<file path="config.mk">
export PLATFORM = asap7
export DESIGN_NAME = fetch_queue
export DESIGN_NICKNAME = d
export VERILOG_FILES = /design/src/rtl/fetch_queue.sv
export SDC_FILE = /design/constraint.sdc
export NUM_CORES = 1
export LEC_CHECK = 0
export BUFFER_PORTS_ARGS = -buffer_cell BUFx2_ASAP7_75t_R
export CORE_MARGIN = 1
export CORE_UTILIZATION = 50
export CORNER = BC
export DETAILED_ROUTE_END_ITERATION = 8
export GPL_TIMING_DRIVEN = 0
export HOLD_SLACK_MARGIN = 8.0
export PLACE_DENSITY = 0.67
export SLEW_MARGIN = 5
export SYNTH_ARGS = -nofsm -noshare
export SYNTH_HDL_FRONTEND = slang
export SYNTH_SLANG_ARGS = --single-unit
</file>
<file path="constraint.sdc">
# times in ps, capacitances in fF
create_clock -name clk -period 360 [get_ports clk]
set_input_delay 90 -clock clk [delete_from_list [all_inputs] [get_ports clk]]
set_output_delay 90 -clock clk [all_outputs]
set_load 3 [all_outputs]
</file>
<file path="src/rtl/fetch_queue.sv">
// Instruction queue between fetch and decode: a circular buffer of PC/instruction pairs.
// Full stalls fetch, and a redirect flush empties the queue in one cycle.
module fetch_queue #(
  parameter int DEPTH = 4,
  parameter int AW    = 2
) (
  input  logic          clk,
  input  logic          reset,
  input  logic [31:0]   f_pc,
  input  logic [31:0]   f_instr,
  input  logic          f_valid,
  output logic          fd_stall,
  input  logic          flush,
  input  logic          d_stall,
  output logic [31:0]   d_pc,
  output logic [31:0]   d_instr,
  output logic          d_valid,
  output logic [AW:0]   count,
  output logic          ovf
);

  localparam logic [AW:0] FullCount = (AW + 1)'(DEPTH);

  logic [31:0]   pcMem_q    [DEPTH];
  logic [31:0]   instrMem_q [DEPTH];
  logic [AW-1:0] rdPtr_q, rdPtr_d;
  logic [AW-1:0] wrPtr_q, wrPtr_d;
  logic [AW:0]   count_q, count_d;
  logic          ovf_q, ovf_d;
  logic          fullQ, emptyQ, doPush, doPop;

  // Full and empty come only from registered state, so d_stall never reaches fd_stall.
  assign fullQ  = (count_q == FullCount);
  assign emptyQ = (count_q == '0);
  assign doPush = f_valid && !fullQ && !flush;
  assign doPop  = !emptyQ && !d_stall && !flush;

  always_comb begin
    rdPtr_d = rdPtr_q;
    wrPtr_d = wrPtr_q;
    count_d = count_q;
    ovf_d   = ovf_q;
    if (f_valid && fullQ && !flush) begin
      ovf_d = 1'b1;
    end
    if (flush) begin
      rdPtr_d = '0;
      wrPtr_d = '0;
      count_d = '0;
    end else begin
      if (doPush) begin
        wrPtr_d = wrPtr_q + 1'b1;
      end
      if (doPop) begin
        rdPtr_d = rdPtr_q + 1'b1;
      end
      if (doPush && !doPop) begin
        count_d = count_q + 1'b1;
      end else if (doPop && !doPush) begin
        count_d = count_q - 1'b1;
      end
    end
  end

  always_ff @(posedge clk or posedge reset) begin
    if (reset) begin
      rdPtr_q <= '0;
      wrPtr_q <= '0;
      count_q <= '0;
      ovf_q   <= 1'b0;
    end else begin
      rdPtr_q <= rdPtr_d;
      wrPtr_q <= wrPtr_d;
      count_q <= count_d;
      ovf_q   <= ovf_d;
    end
  end

  // Storage needs no reset; an empty queue masks whatever it holds.
  always_ff @(posedge clk) begin
    if (doPush) begin
      pcMem_q[wrPtr_q]    <= f_pc;
      instrMem_q[wrPtr_q] <= f_instr;
    end
  end

  assign fd_stall = fullQ;
  assign d_valid  = !emptyQ;
  assign d_pc     = emptyQ ? 32'h0 : pcMem_q[rdPtr_q];
  assign d_instr  = emptyQ ? 32'h0 : instrMem_q[rdPtr_q];
  assign count    = count_q;
  assign ovf      = ovf_q;

endmodule
</file>
* Yosys cells after proc, flatten, opt, wreduce, memory -nomap -nowiden *
Memory sizes are Yosys's and may differ from the RTL's.
Cells that the tools add are included.

operators by class
  shifts and indexed selects = 0
  reduce and logical (&&, ||, !) cells = 18
  equality and inequality tests = 1
  muxes and demuxes = 11
  bitwise logic cells = 0
  $mul = 0
  add/sub/neg operators = 4
  magnitude comparators = 0
  divide/modulo/power cells = 0

operator list
  operator                                                             number
  32-bit 2-to-1 mux                                                    2
  3-bit 2-to-1 mux                                                     3
  1-bit logical AND                                                    8
  2-bit 2-to-1 mux                                                     4
  1-bit logical NOT                                                    6
  2-bit by 1-bit adder with 2-bit output (second input constant)       2
  2-bit nonzero test                                                   2
  3-bit by 1-bit adder with 3-bit output (second input constant)       1
  3-bit equality test (second input constant)                          1
  3-bit logical NOT                                                    1
  3-bit nonzero test                                                   1
  3-bit by 1-bit subtractor with 3-bit output (second input constant)  1
  1-bit 2-to-1 mux                                                     2

word-level totals
  word-level logic and storage cells = 40
  memories = 2
  latch bits = 0
  output and inout port bits = 70
  memory bits (read-only) = 0
  register bits after elaboration = 8
  bits of input ports = 69
  RAM bits = 256

memory list
  name        depth  bits a word  read ports  clocked after memory_dff  wr ports  RTL line  text
  instrMem_q  4      32           1           0                         1         25        logic [31:0] instrMem_q [DEPTH];
  pcMem_q     4      32           1           0                         1         24        logic [31:0] pcMem_q [DEPTH];

* Logic depth before layout (Yosys ltp) *
Gate-level depths: netlist of run 1.

  depth after elaboration = 9
  depth in mapped cells = 8
  gate-level depth less buffers = 8

* Worst setup path before layout of run 1 *
OpenSTA, ideal clock, no wires.

  kind = flip-flop to output port
  start point = register count_q[1] (netlist: count[1])
  end point = output port d_instr[22]
  setup slack = 110.6 ps
  stages on the path, launching flop included = 6
  data arrival time = 159.4 ps
  path buffers = 2
  required time = 270.0 ps
  path through = DFFASRHQNx1 > AND3x1 > INVx1 > BUFx2 > BUFx2 > OA21x2

on the way
  cells in the longest elaborated chain, start to end = 2

ends and longest elaborated chain
  item                    RTL line  text
  start, declared         28        logic [AW:0] count_q, count_d;
  start signal, assigned  74        count_q <= count_d;
  3-bit logical NOT       34        assign emptyQ = (count_q == '0);
  32-bit 2-to-1 mux       90        assign d_instr = emptyQ ? 32'h0 : instrMem_q[rdPtr_q];
  end, declared           16        output logic [31:0] d_instr,

No other way between the ends.

* Worst setup path after layout of run 1 *
  start point = register rdPtr_q[1]
  end point = output port d_pc[23]

on the way
  cells in the longest elaborated chain, start to end = 2

ends and longest elaborated chain
  item                    RTL line  text
  start, declared         26        logic [AW-1:0] rdPtr_q, rdPtr_d;
  start signal, assigned  72        rdPtr_q <= rdPtr_d;
  memory 4 x 32 bit       --
  32-bit 2-to-1 mux       89        assign d_pc = emptyQ ? 32'h0 : pcMem_q[rdPtr_q];
  end, declared           15        output logic [31:0] d_pc,

No other way between the ends.

==> flow_metrics.env, run 1 <==
export IMPL_outcome="completed"
export IMPL_path_clk_slew_ps=13
export IMPL_async_reset_ff_frac=0.03030
export IMPL_design_area_um2=199.8
export IMPL_synth_area_leader_cell="DFFHQNx1"
export IMPL_relSlewSlack=0.8378
export IMPL_place_gp_congestion=0.5499
export IMPL_n_fill_cell=1949
export IMPL_grt_max_degree=16
export IMPL_cpPeakStageDelay_ps=44
export IMPL_syn_area_um2=177.6
export IMPL_vias=12260
export IMPL_ys_flop_type="DFFHQNx1"
export IMPL_cp_common_cell="BUFx2"
export IMPL_cts_tree="built"
export IMPL_route_detailed_wl_per_inst_um=2.238
export IMPL_cp_cell_sequence="INVx1 -> BUFx2 -> BUFx2 -> OA211x2 -> OA21x2 -> BUFx2"
export IMPL_start_util=0.5074
export IMPL_critPathLaunchType="flop"
export IMPL_final_hold_viol_count=0
export IMPL_cts_sinks=264
export IMPL_drcViolationCount=0
export IMPL_hold_path_class="input port to asynchronous set/reset pin"
export IMPL_clk_path_buf_depth=3
export IMPL_h_tree_depth=1
export IMPL_endpoint_kind="output pin"
export IMPL_critPathSlowestCell="DFFASRHQNx1"
export IMPL_antenna_left=0
export IMPL_worstReg2RegStart="count[1]"
export IMPL_min_period_ps=349.4
export IMPL_syn_avg_cell_area_um2=0.1281
export IMPL_seq_area_um2=77.68
export IMPL_fmax_ghz=2.862
export IMPL_p_per_area_nw_per_um2=29140
export IMPL_critPathArrivalTime_ps=259
export IMPL_final_setup_skew_ps=7.692
export IMPL_drt_iter0_markers=205
export IMPL_ys_seq_area_frac=0.4373
export IMPL_root_buffer="BUFx4"
export IMPL_grt_pass1_vias=11300
export IMPL_grt_pass1_wl_um=5845
export IMPL_wl_um=3845
export IMPL_grt_usage=0.1051
export IMPL_power_total_mw=5.820
export IMPL_leakagePower_nw=126.5
export IMPL_syn2layout_area_growth_pct=12.46
export IMPL_dp_hpwl_um=2638
export IMPL_maxCapViolations=0
export IMPL_grt_overflow=0
export IMPL_synth_common_cells="DFFHQNx1, NOR2x1, AO21x1"
export IMPL_die_height_um=20.85
export IMPL_die_w_um=20.85
export IMPL_vias_per_cell=7.134
export IMPL_slew_viol_final=0
export IMPL_critPathMaxFanout=10
export IMPL_clock_latency_ps=78
export IMPL_rrSetupSlack_ps=148
export IMPL_rows=69
export IMPL_die_area_um2=434.6
export IMPL_peakVddDrop_uv=5349
export IMPL_layout_nets=1636
export IMPL_tightest_slew_ps=51.91
export IMPL_synth_seq_cells=264
export IMPL_ys_types=28
export IMPL_ios=139
export IMPL_first_pass_iters=4
export IMPL_timing_rr_end="pcMem_q[3][24]"
export IMPL_synth_cells=1387
export IMPL_drive_above_1_share=0.3481
export IMPL_setup_viol=0
export IMPL_post_route_period_util=0.9705
export IMPL_r2r_worst_path_cells=7
export IMPL_dpl_cell_area_um2=191.9
export IMPL_crit_type="flop to output pin"
export IMPL_multi_input_area_um2=82.58
export IMPL_core_um2=350.1
export IMPL_synth_top_cell_area_share=0.4203
export IMPL_rsz0062_at_grt="false"
export IMPL_synthTopCellsByArea="DFFHQNx1, NOR2x1, AO21x1"
export IMPL_io_buffers=137
export IMPL_diodes=0
export IMPL_cts_buffers=31
export IMPL_worstPathRequired_ps=270
export IMPL_yosysMostFrequentCell="DFFHQNx1"
export IMPL_yosysWarnings=1
==> power breakdown <==
part	total (mW)	leakage, nW	switching (mW)	internal [mW]
registers	2.42	38.8	0.394	2.02
clock network	0.831	5.45	0.382	0.448
logic	2.57	82.3	1.16	1.41
total	5.82	127	1.94	3.88
==> cell families (layout without fill, tap and decap cells) <==
| family | after synthesis | in the layout | share of synthesized area |
|---|---|---|---|
| simple gates | 411 | 411 | 0.2046 |
| buf+inv | 249 | 435 | 0.09760 |
| xor+xnor | 1 | 1 | 0.0009029 |
| fa+ha+maj | 1 | 1 | 0.001149 |
| other cells | 1 | 8 | 0.0002462 |
| flops | 264 | 264 | 0.4373 |
| compound gates | 460 | 460 | 0.2581 |
==> through the flow <==
step | utilization | setup slack [ps] | hold WS, ps | instances | TNS, ps
floorplan | - | 110.6 | 44.08 | 1394 | 0
global placement | 0.5483 | 66.45 | 45.81 | 1669 | 0
detailed placement | 0.5483 | 66.71 | 46.06 | 1669 | 0
CTS | 0.5687 | -1.967 | 18.32 | 1718 | -30.15
global route | 0.5706 | 0.5863 | 16.59 | 1718 | 0
finish | 0.5706 | 10.63 | 20.74 | 1718 | 0
==> per-layer routing <==
metal | part of all wire | wire (µm) | global-route usage | up-vias
M2 | 0.42 | 1602 | 0.2592 | 6609
M1 | - | - | - | 4888
M6 | 0 | 0 | 0 | 0
M3 | 0.47 | 1792 | 0.2070 | 648
M5 | 0.034 | 130 | 0.02259 | 0
M4 | 0.083 | 319 | 0.02320 | 112
M7 | 0 | 0 | 0 | -
==> timing repair <==
action / in CTS / in global routing
setup buffers: 2 / 0
gates resized for setup: 19 / 27
hold buffers: 0 / 0
pin swaps: 0 / 0
setup endpoints to repair: 58 / 64
==> sequential cells by signal (all words and copies together), names as in the netlist <==
name,cells
count,3
instrMem_q,128
ovf,1
pcMem_q,128
rdPtr_q,2
wrPtr_q,2
==> area by class of cell <==
type | instances | share of cell area
inverters | 142 | 0.03124
plain buffers | 107 | 0.06065
clock inverters | 1 | 0.0003649
repair buffers | 139 | 0.05087
flip-flops and latches | 264 | 0.3889
multi-input cells | 873 | 0.4134
tie cells | 8 | 0.001752
well taps | 138 | 0.02014
clock buffers | 46 | 0.03270
==> critical path, delay by kind of cell (launching register included) <==
| kind | cells | cell delay, ps |
|---|---|---|
| DFF | 1 | 44 |
| AOI/OAI and AO/OA | 2 | 49 |
| buffers and inverters | 4 | 82 |
==> worst max-delay path by stage <==
stage	to	start	cells after the start	slack, ps
final	d_pc[23]	rdPtr_q[1]	6	11
after global routing	d_pc[23]	rdPtr_q[1]	6	0.6
after CTS	d_instr[21]	count[2]	6	-2
after detailed placement	d_instr[29]	rdPtr_q[0]	7	67
after global placement	d_instr[30]	rdPtr_q[0]	7	66
after floorplan	d_instr[22]	count[1]	5	111
==> cells in the final DEF (no fill, tap or decap), types with 2 or more instances in the layout <==
| cell type | Yosys | routed |
|---|---|---|
| AND2x4 | 2 | 2 |
| OA21x2 | 67 | 67 |
| NOR2x1 | 255 | 255 |
| NAND2x1 | 131 | 131 |
| OR4x1 | 3 | 3 |
| OA211x2 | 129 | 129 |
| BUFx3 | 11 | 28 |
| DFFASRHQNx1 | 8 | 8 |
| BUFx12f | 7 | 8 |
| BUFx4f | 3 | 8 |
| AND2x2 | 3 | 3 |
| AND3x1 | 5 | 4 |
| AND4x1 | 5 | 5 |
| OAI21x1 | 5 | 5 |
| TIEHIx1 | 1 | 8 |
| BUFx6f | 23 | 29 |
| DFFHQNx1 | 256 | 256 |
| AO21x1 | 209 | 209 |
| INVx2 | 2 | 2 |
| BUFx4 | 0 | 4 |
| OR3x1 | 4 | 4 |
| BUFx8 | 0 | 28 |
| INVx1 | 140 | 140 |
| AO21x2 | 50 | 50 |
| BUFx2 | 63 | 186 |
(Power assumes the default switching activity.)
==> run 2: changes to the inputs <==
Settings changed: SETUP_SLACK_MARGIN from default to 20.0.
==> run 2 against run 1 <==
Wire length rose by 2.3%. Non-clock buffer count rose by 10. Final area increased by 2.9%. Maximum frequency down 0.35%. Power increased by 4.3%. Clock skew decreased by 1.0 ps. Register-to-register slack got worse by 6 ps. Worst setup slack worse by 1.2 ps. Critical path depth increased by 1. Critical endpoint is now d_instr[31].
==> flow_metrics.env, run 2 (synthesized netlist as in run 1, its figures left out) <==
export IMPL_grt_pass1_wl_um=5933
export IMPL_comb_power_share=0.464
export IMPL_layout_nets=1646
export IMPL_final_common_cell="DFFHQNx1"
export IMPL_vias=12350
export IMPL_wl_um=3933
export IMPL_die_area_um2=434.6
export IMPL_cts_buffers=31
export IMPL_peakVddDrop_uv=5618
export IMPL_leakagePower_nw=135.5
export IMPL_maxCapViolations=0
export IMPL_diodes=0
export IMPL_dpl_cell_area_um2=191.9
export IMPL_grt_pass1_vias=11370
export IMPL_use_m2=0.2642
export IMPL_cts_sinks=264
export IMPL_critPathArrivalTime_ps=261
export IMPL_hold_path_class="input port to asynchronous set/reset pin"
export IMPL_place_gp_congestion=0.5499
export IMPL_antenna_left=0
export IMPL_design_area_um2=205.5
export IMPL_post_route_period_util=0.9739
export IMPL_final_cell_mix="DFFHQNx1, NOR2x1, AO21x1, BUFx2, INVx1"
export IMPL_h_tree_depth=1
export IMPL_route_detailed_wl_per_inst_um=2.276
export IMPL_timing_rr_end="count[2]"
export IMPL_drt_iter0_markers=228
export IMPL_tightest_slew_ps=52.49
export IMPL_grt_usage=0.1072
export IMPL_start_util=0.5074
export IMPL_worstReg2RegStart="count[2]"
export IMPL_grt_busiest_layer="M2"
export IMPL_switching_share=0.3279
export IMPL_m4WireLength_um=330
export IMPL_final_hold_viol_count=0
export IMPL_path_clk_slew_ps=13
export IMPL_critPathLaunchType="flop"
export IMPL_outcome="completed"
export IMPL_m3_usage=0.2116
export IMPL_min_period_ps=350.6
export IMPL_drive_above_1_share=0.3522
export IMPL_final_setup_skew_ps=6.684
export IMPL_dp_hpwl_um=2638
export IMPL_core_um2=350.1
export IMPL_dp_cells=1669
export IMPL_setup_slack_ps=9.396
export IMPL_slew_viol_final=0
export IMPL_root_buffer="BUFx4"
export IMPL_first_pass_iters=4
export IMPL_vias_per_cell=7.147
export IMPL_relSlewSlack=0.8360
export IMPL_drcViolationCount=0
export IMPL_rows=69
export IMPL_pwr_share_clk=0.137
export IMPL_fin_cells=1728
export IMPL_worstPathRequired_ps=270
export IMPL_clk_path_buf_depth=3
export IMPL_grt_overflow=0
export IMPL_die_w_um=20.85
export IMPL_io_buffers=137
export IMPL_clock_latency_ps=78
export IMPL_p_per_area_nw_per_um2=29540
export IMPL_grtUsagem4=0.02329
export IMPL_rsz0062_at_grt="true"
export IMPL_post_place_ws_ps=66.71
export IMPL_p_switching_mw=1.990
export IMPL_cts_tree="built"
export IMPL_rrSetupSlack_ps=142
export IMPL_r2r_worst_path_cells=9
export IMPL_p_seq_frac=0.399
export IMPL_crit_type="flop to output pin"
export IMPL_grt_max_degree=16
export IMPL_n_fill_cell=1928
export IMPL_ios=139
export IMPL_syn2layout_area_growth_pct=15.68
export IMPL_internal_power_mw=4.079
export IMPL_setup_viol=0
export IMPL_fmax_ghz=2.852
export IMPL_endpoint_kind="output pin"
export IMPL_critPathMaxFanout=8
export IMPL_m2_length_um=1649
export IMPL_tns_ps=0
export IMPL_die_height_um=20.85
export IMPL_dr_wl_m3_um=1816
export IMPL_hold_buffers=0
-- run 2: final cells by class --
class / instances / area, µm² / share of cell area
multi-input combinational: 873 / 82.68 / 0.4024
sequential: 264 / 77.68 / 0.3781
buffer: 107 / 14.22 / 0.06918
timing repair buffer: 149 / 13.68 / 0.06656
clock buffer: 46 / 6.532 / 0.03179
inverter: 142 / 6.240 / 0.03037
tap: 138 / 4.024 / 0.01958
tie: 8 / 0.3499 / 0.001703
clock inverter: 1 / 0.07290 / 0.0003548
-- run 2: critical path, cell delays in order (launching register included) --
cell and delay (ps):
DFFASRHQNx1 46, BUFx6f 20, BUFx12f 18, BUFx6f 20, NAND2x1 6, OA211x2 25
OA21x2 19, BUFx6f 14
-- run 2: power by group through the flow --
stage	Clock (mW)	Combinational [mW]	Sequential [mW]
2_1_floorplan	0	2.07	2.43
3_3_place_gp	0	2.51	2.45
3_5_place_dp	0	2.52	2.46
4_1_cts	0.840	2.74	2.42
5_1_grt	0.878	2.94	2.45
6_report	0.833	2.82	2.42
-- run 2: stage by stage --
stage               power [mW]  utilization  hold WS (ps)
floorplan                4.501            -         44.08
global placement         4.968       0.5483         45.81
detailed placement       4.980       0.5483         46.06
CTS                      6.002       0.5825         18.32
global route             6.263       0.5869         16.59
finish                   6.069       0.5869         21.52
-- run 2: per-layer routing --
metal  vias up  part of all wire
M7           -                 0
M6           0                 0
M3         647              0.46
M5           0             0.035
M4         121             0.084
M1        4908                 -
M2        6674              0.42
-- run 2: how the worst max path moves through the flow --
stage | start | endpoint | slack (ps) | depth (start not counted)
2_1_floorplan | count[1] | d_instr[22] | 111 | 5
3_3_place_gp | rdPtr_q[0] | d_instr[30] | 66 | 7
3_5_place_dp | rdPtr_q[0] | d_instr[29] | 67 | 7
4_1_cts | rdPtr_q[0] | d_instr[25] | 18 | 7
5_1_grt | rdPtr_q[0] | d_instr[31] | 7 | 7
6_report | rdPtr_q[0] | d_instr[31] | 9 | 7
-- run 2: repair_timing --
item,CTS,global route
setup buffers,3,0
gates resized for setup,133,32
endpoints found under the setup margin,65,64
pin swaps,1,4
gates cloned,8,1
==> run 3: changes to the inputs <==
Settings changed: ABC_AREA from default to 1.
==> run 3 against run 2 <==
Register-to-register slack worse by 16 ps. Synthesized cell count is 8.9% lower. Power is 3.5% lower. Worst hold slack better by 9.9 ps. Core utilization is 0.87 points lower. Synthesized area is 3.9% lower. Critical path depth is 1 higher. Cell count is 6.8% lower. First-iteration DRC count is 28% lower. Highest routed layer unchanged.
==> flow_metrics.env, run 3 <==
export IMPL_outcome="completed"
export IMPL_pwr_share_clk=0.173
export IMPL_cp_cell_sequence="BUFx6f -> INVx2 -> BUFx6f -> BUFx4f -> AO21x1 -> AO21x1 -> AOI21x1 -> BUFx2"
export IMPL_die_height_um=20.47
export IMPL_critPathSlowestCell="DFFASRHQNx1"
export IMPL_slew_viol_final=0
export IMPL_final_cell_mix="NAND2x1, AO21x1, OA21x2, DFFHQNx1, BUFx2"
export IMPL_syn2layout_area_growth_pct=14.58
export IMPL_leakagePower_nw=124.9
export IMPL_critPathArrivalTime_ps=243
export IMPL_post_place_ws_ps=51.48
export IMPL_maxCapViolations=0
export IMPL_synth_compound_area_frac=0.3384
export IMPL_critPathMaxFanout=10
export IMPL_syn_area_um2=170.6
export IMPL_synthAdderAreaFrac=0.001196
export IMPL_peakVddDrop_uv=5881
export IMPL_core_um2=338.1
export IMPL_ys_types=22
export IMPL_tightest_slew_ps=57.44
export IMPL_ys_flop_type="DFFHQNx1"
export IMPL_grt_usage=0.1087
export IMPL_p_switching_mw=1.963
export IMPL_ios=139
export IMPL_cts_tree="built"
export IMPL_cts_buffers=34
export IMPL_yosysMostFrequentCell="NAND2x1"
export IMPL_setup_viol=0
export IMPL_relSlewSlack=0.8205
export IMPL_async_reset_ff_frac=0.03030
export IMPL_setup_slack_ps=27.45
export IMPL_synth_cells=1264
export IMPL_synth_comb_area_leader="compound AO/OA/AOI/OAI gates"
export IMPL_syn_avg_cell_area_um2=0.1350
export IMPL_dp_hpwl_um=2573
export IMPL_comb_power_share=0.445
export IMPL_synth_xor_area_share=0.001880
export IMPL_h_tree_depth=2
export IMPL_hold_path_class="input port to asynchronous set/reset pin"
export IMPL_clock_latency_ps=69
export IMPL_die_area_um2=419.1
export IMPL_first_pass_iters=4
export IMPL_rsz0062_at_grt="true"
export IMPL_yosysWarnings=1
export IMPL_synth_common_cells="NAND2x1, AO21x1, DFFHQNx1, OA21x2"
export IMPL_clk_path_buf_depth=3
export IMPL_path_clk_slew_ps=12
export IMPL_synth_area_leader_cell="DFFHQNx1"
export IMPL_synth_top_cell_area_share=0.4375
export IMPL_antenna_left=0
export IMPL_internal_power_mw=3.896
export IMPL_worstPathRequired_ps=270
export IMPL_cpPeakStageDelay_ps=42
export IMPL_route_detailed_wl_per_inst_um=2.375
export IMPL_tns_ps=0
export IMPL_drt_iter0_markers=165
export IMPL_p_seq_frac=0.383
export IMPL_vias=12030
export IMPL_endpoint_kind="output pin"
export IMPL_final_setup_skew_ps=4.625
export IMPL_grt_pass1_wl_um=5800
export IMPL_grt_pass1_vias=11030
export IMPL_fmax_ghz=3.007
export IMPL_grt_max_degree=12
export IMPL_diodes=0
export IMPL_synth_simple_gate_area_frac=0.1455
export IMPL_ys_seq_area_frac=0.4553
export IMPL_switching_share=0.3351
export IMPL_post_route_period_util=0.9238
export IMPL_layout_nets=1523
export IMPL_critPathLaunchType="flop"
export IMPL_synth_seq_cells=264
export IMPL_p_per_area_nw_per_um2=29970
export IMPL_drive_above_1_share=0.3898
export IMPL_drcViolationCount=0
export IMPL_min_period_ps=332.6
export IMPL_rows=68
export IMPL_crit_family="buffers and inverters"
export IMPL_final_common_cell="NAND2x1"
export IMPL_synthTopCellsByArea="DFFHQNx1, OA21x2, NAND2x1"
export IMPL_cts_sinks=264
export IMPL_crit_buf_inv=5
export IMPL_place_gp_congestion=0.5441
export IMPL_io_buffers=137
export IMPL_crit_type="flop to output pin"
export IMPL_root_buffer="BUFx4"
export IMPL_final_hold_viol_count=0
export IMPL_start_util=0.5047
export IMPL_grt_overflow=0
export IMPL_wl_um=3826
export IMPL_die_w_um=20.47
export IMPL_vias_per_cell=7.466
[run 3: logic make-up after synthesis]
family          count (synthesis)
compound gates                592
simple gates                  283
flops                         264
buf+inv                       121
xor+xnor                        2
fa+ha+maj                       1
other cells                     1
[run 3: routing by layer]
layer / wire length [µm] / GRT usage / vias to the layer above / part of all wire
M1: - / - / 4652 / -
M2: 1591 / 0.2650 / 6704 / 0.42
M3: 1815 / 0.2174 / 555 / 0.47
M4: 306 / 0.02446 / 116 / 0.080
M5: 113 / 0.02285 / 0 / 0.030
M6: 0 / 0 / 0 / 0
M7: 0 / 0 / - / 0
[run 3: final timing paths]
| kind | startpoint | to | slack (ps) | cells past startpoint |
|---|---|---|---|---|
| setup / recovery | rdPtr_q[0] | d_instr[0] | 27 | 8 |
| hold / removal | reset | count[0] | 31 | 2 |
| setup reg to reg | count[1] | count[2] | 126 | 8 |
| hold reg to reg | instrMem_q[1][16] | instrMem_q[1][16] | 45 | 2 |
| max in group asynchronous | reset | wrPtr_q[0] | 315 | 2 |
| min in group clk | f_instr[18] | instrMem_q[3][18] | 39 | 2 |
[run 3: power by group through the flow]
stage                     clock network [mW]  registers [mW]  logic (mW)
final                                   1.01            2.24        2.61
after global routing                    1.05            2.26        2.72
after CTS                               1.02            2.24        2.59
after detailed placement                   0            2.28        2.54
after global placement                     0            2.28        2.54
after floorplan                            0            2.25        2.04
[run 3: worst reg2reg max path, stage delays in order (launching register included)]
cell         delay (ps)
DFFASRHQNx1          51
BUFx3                22
AND2x2               16
AOI21x1              28
NAND2x1              24
FAx1                 24
XNOR2x2              29
XOR2x2               19
OAI21x1               9
[run 3: layout make-up]
cell class              instances  area (µm²)
flip-flops and latches        264       77.68
well taps                     136       3.966
inverters                      15      0.7436
fillers                      1881       142.6
clock buffers                  57       8.719
clock inverters                 1     0.07290
repair buffers                145       10.73
tie cells                       8      0.3499
multi-input cells             878       83.22
plain buffers                 106       9.944
repair inverters                1     0.05832
[run 3: stage by stage]
| stage | area [µm²] | util | instances | hold slack [ps] | power [mW] |
|---|---|---|---|---|---|
| 2_1_floorplan | 170.9 | - | 1271 | 43.28 | 4.292 |
| 3_3_place_gp | 184.9 | 0.5468 | 1544 | 44.08 | 4.814 |
| 3_5_place_dp | 184.9 | 0.5468 | 1544 | 43.98 | 4.825 |
| 4_1_cts | 194.4 | 0.5751 | 1606 | 29.54 | 5.844 |
| 5_1_grt | 195.5 | 0.5782 | 1611 | 28.01 | 6.036 |
| 6_report | 195.5 | 0.5782 | 1611 | 31.45 | 5.859 |
[run 3: timing repair]
action | 4_1_cts | 5_1_grt
hold buffers | 0 | 0
setup buffers | 3 | 4
endpoints found under the setup margin | 63 | 60
resized for setup | 22 | 23
gates cloned | 1 | 1
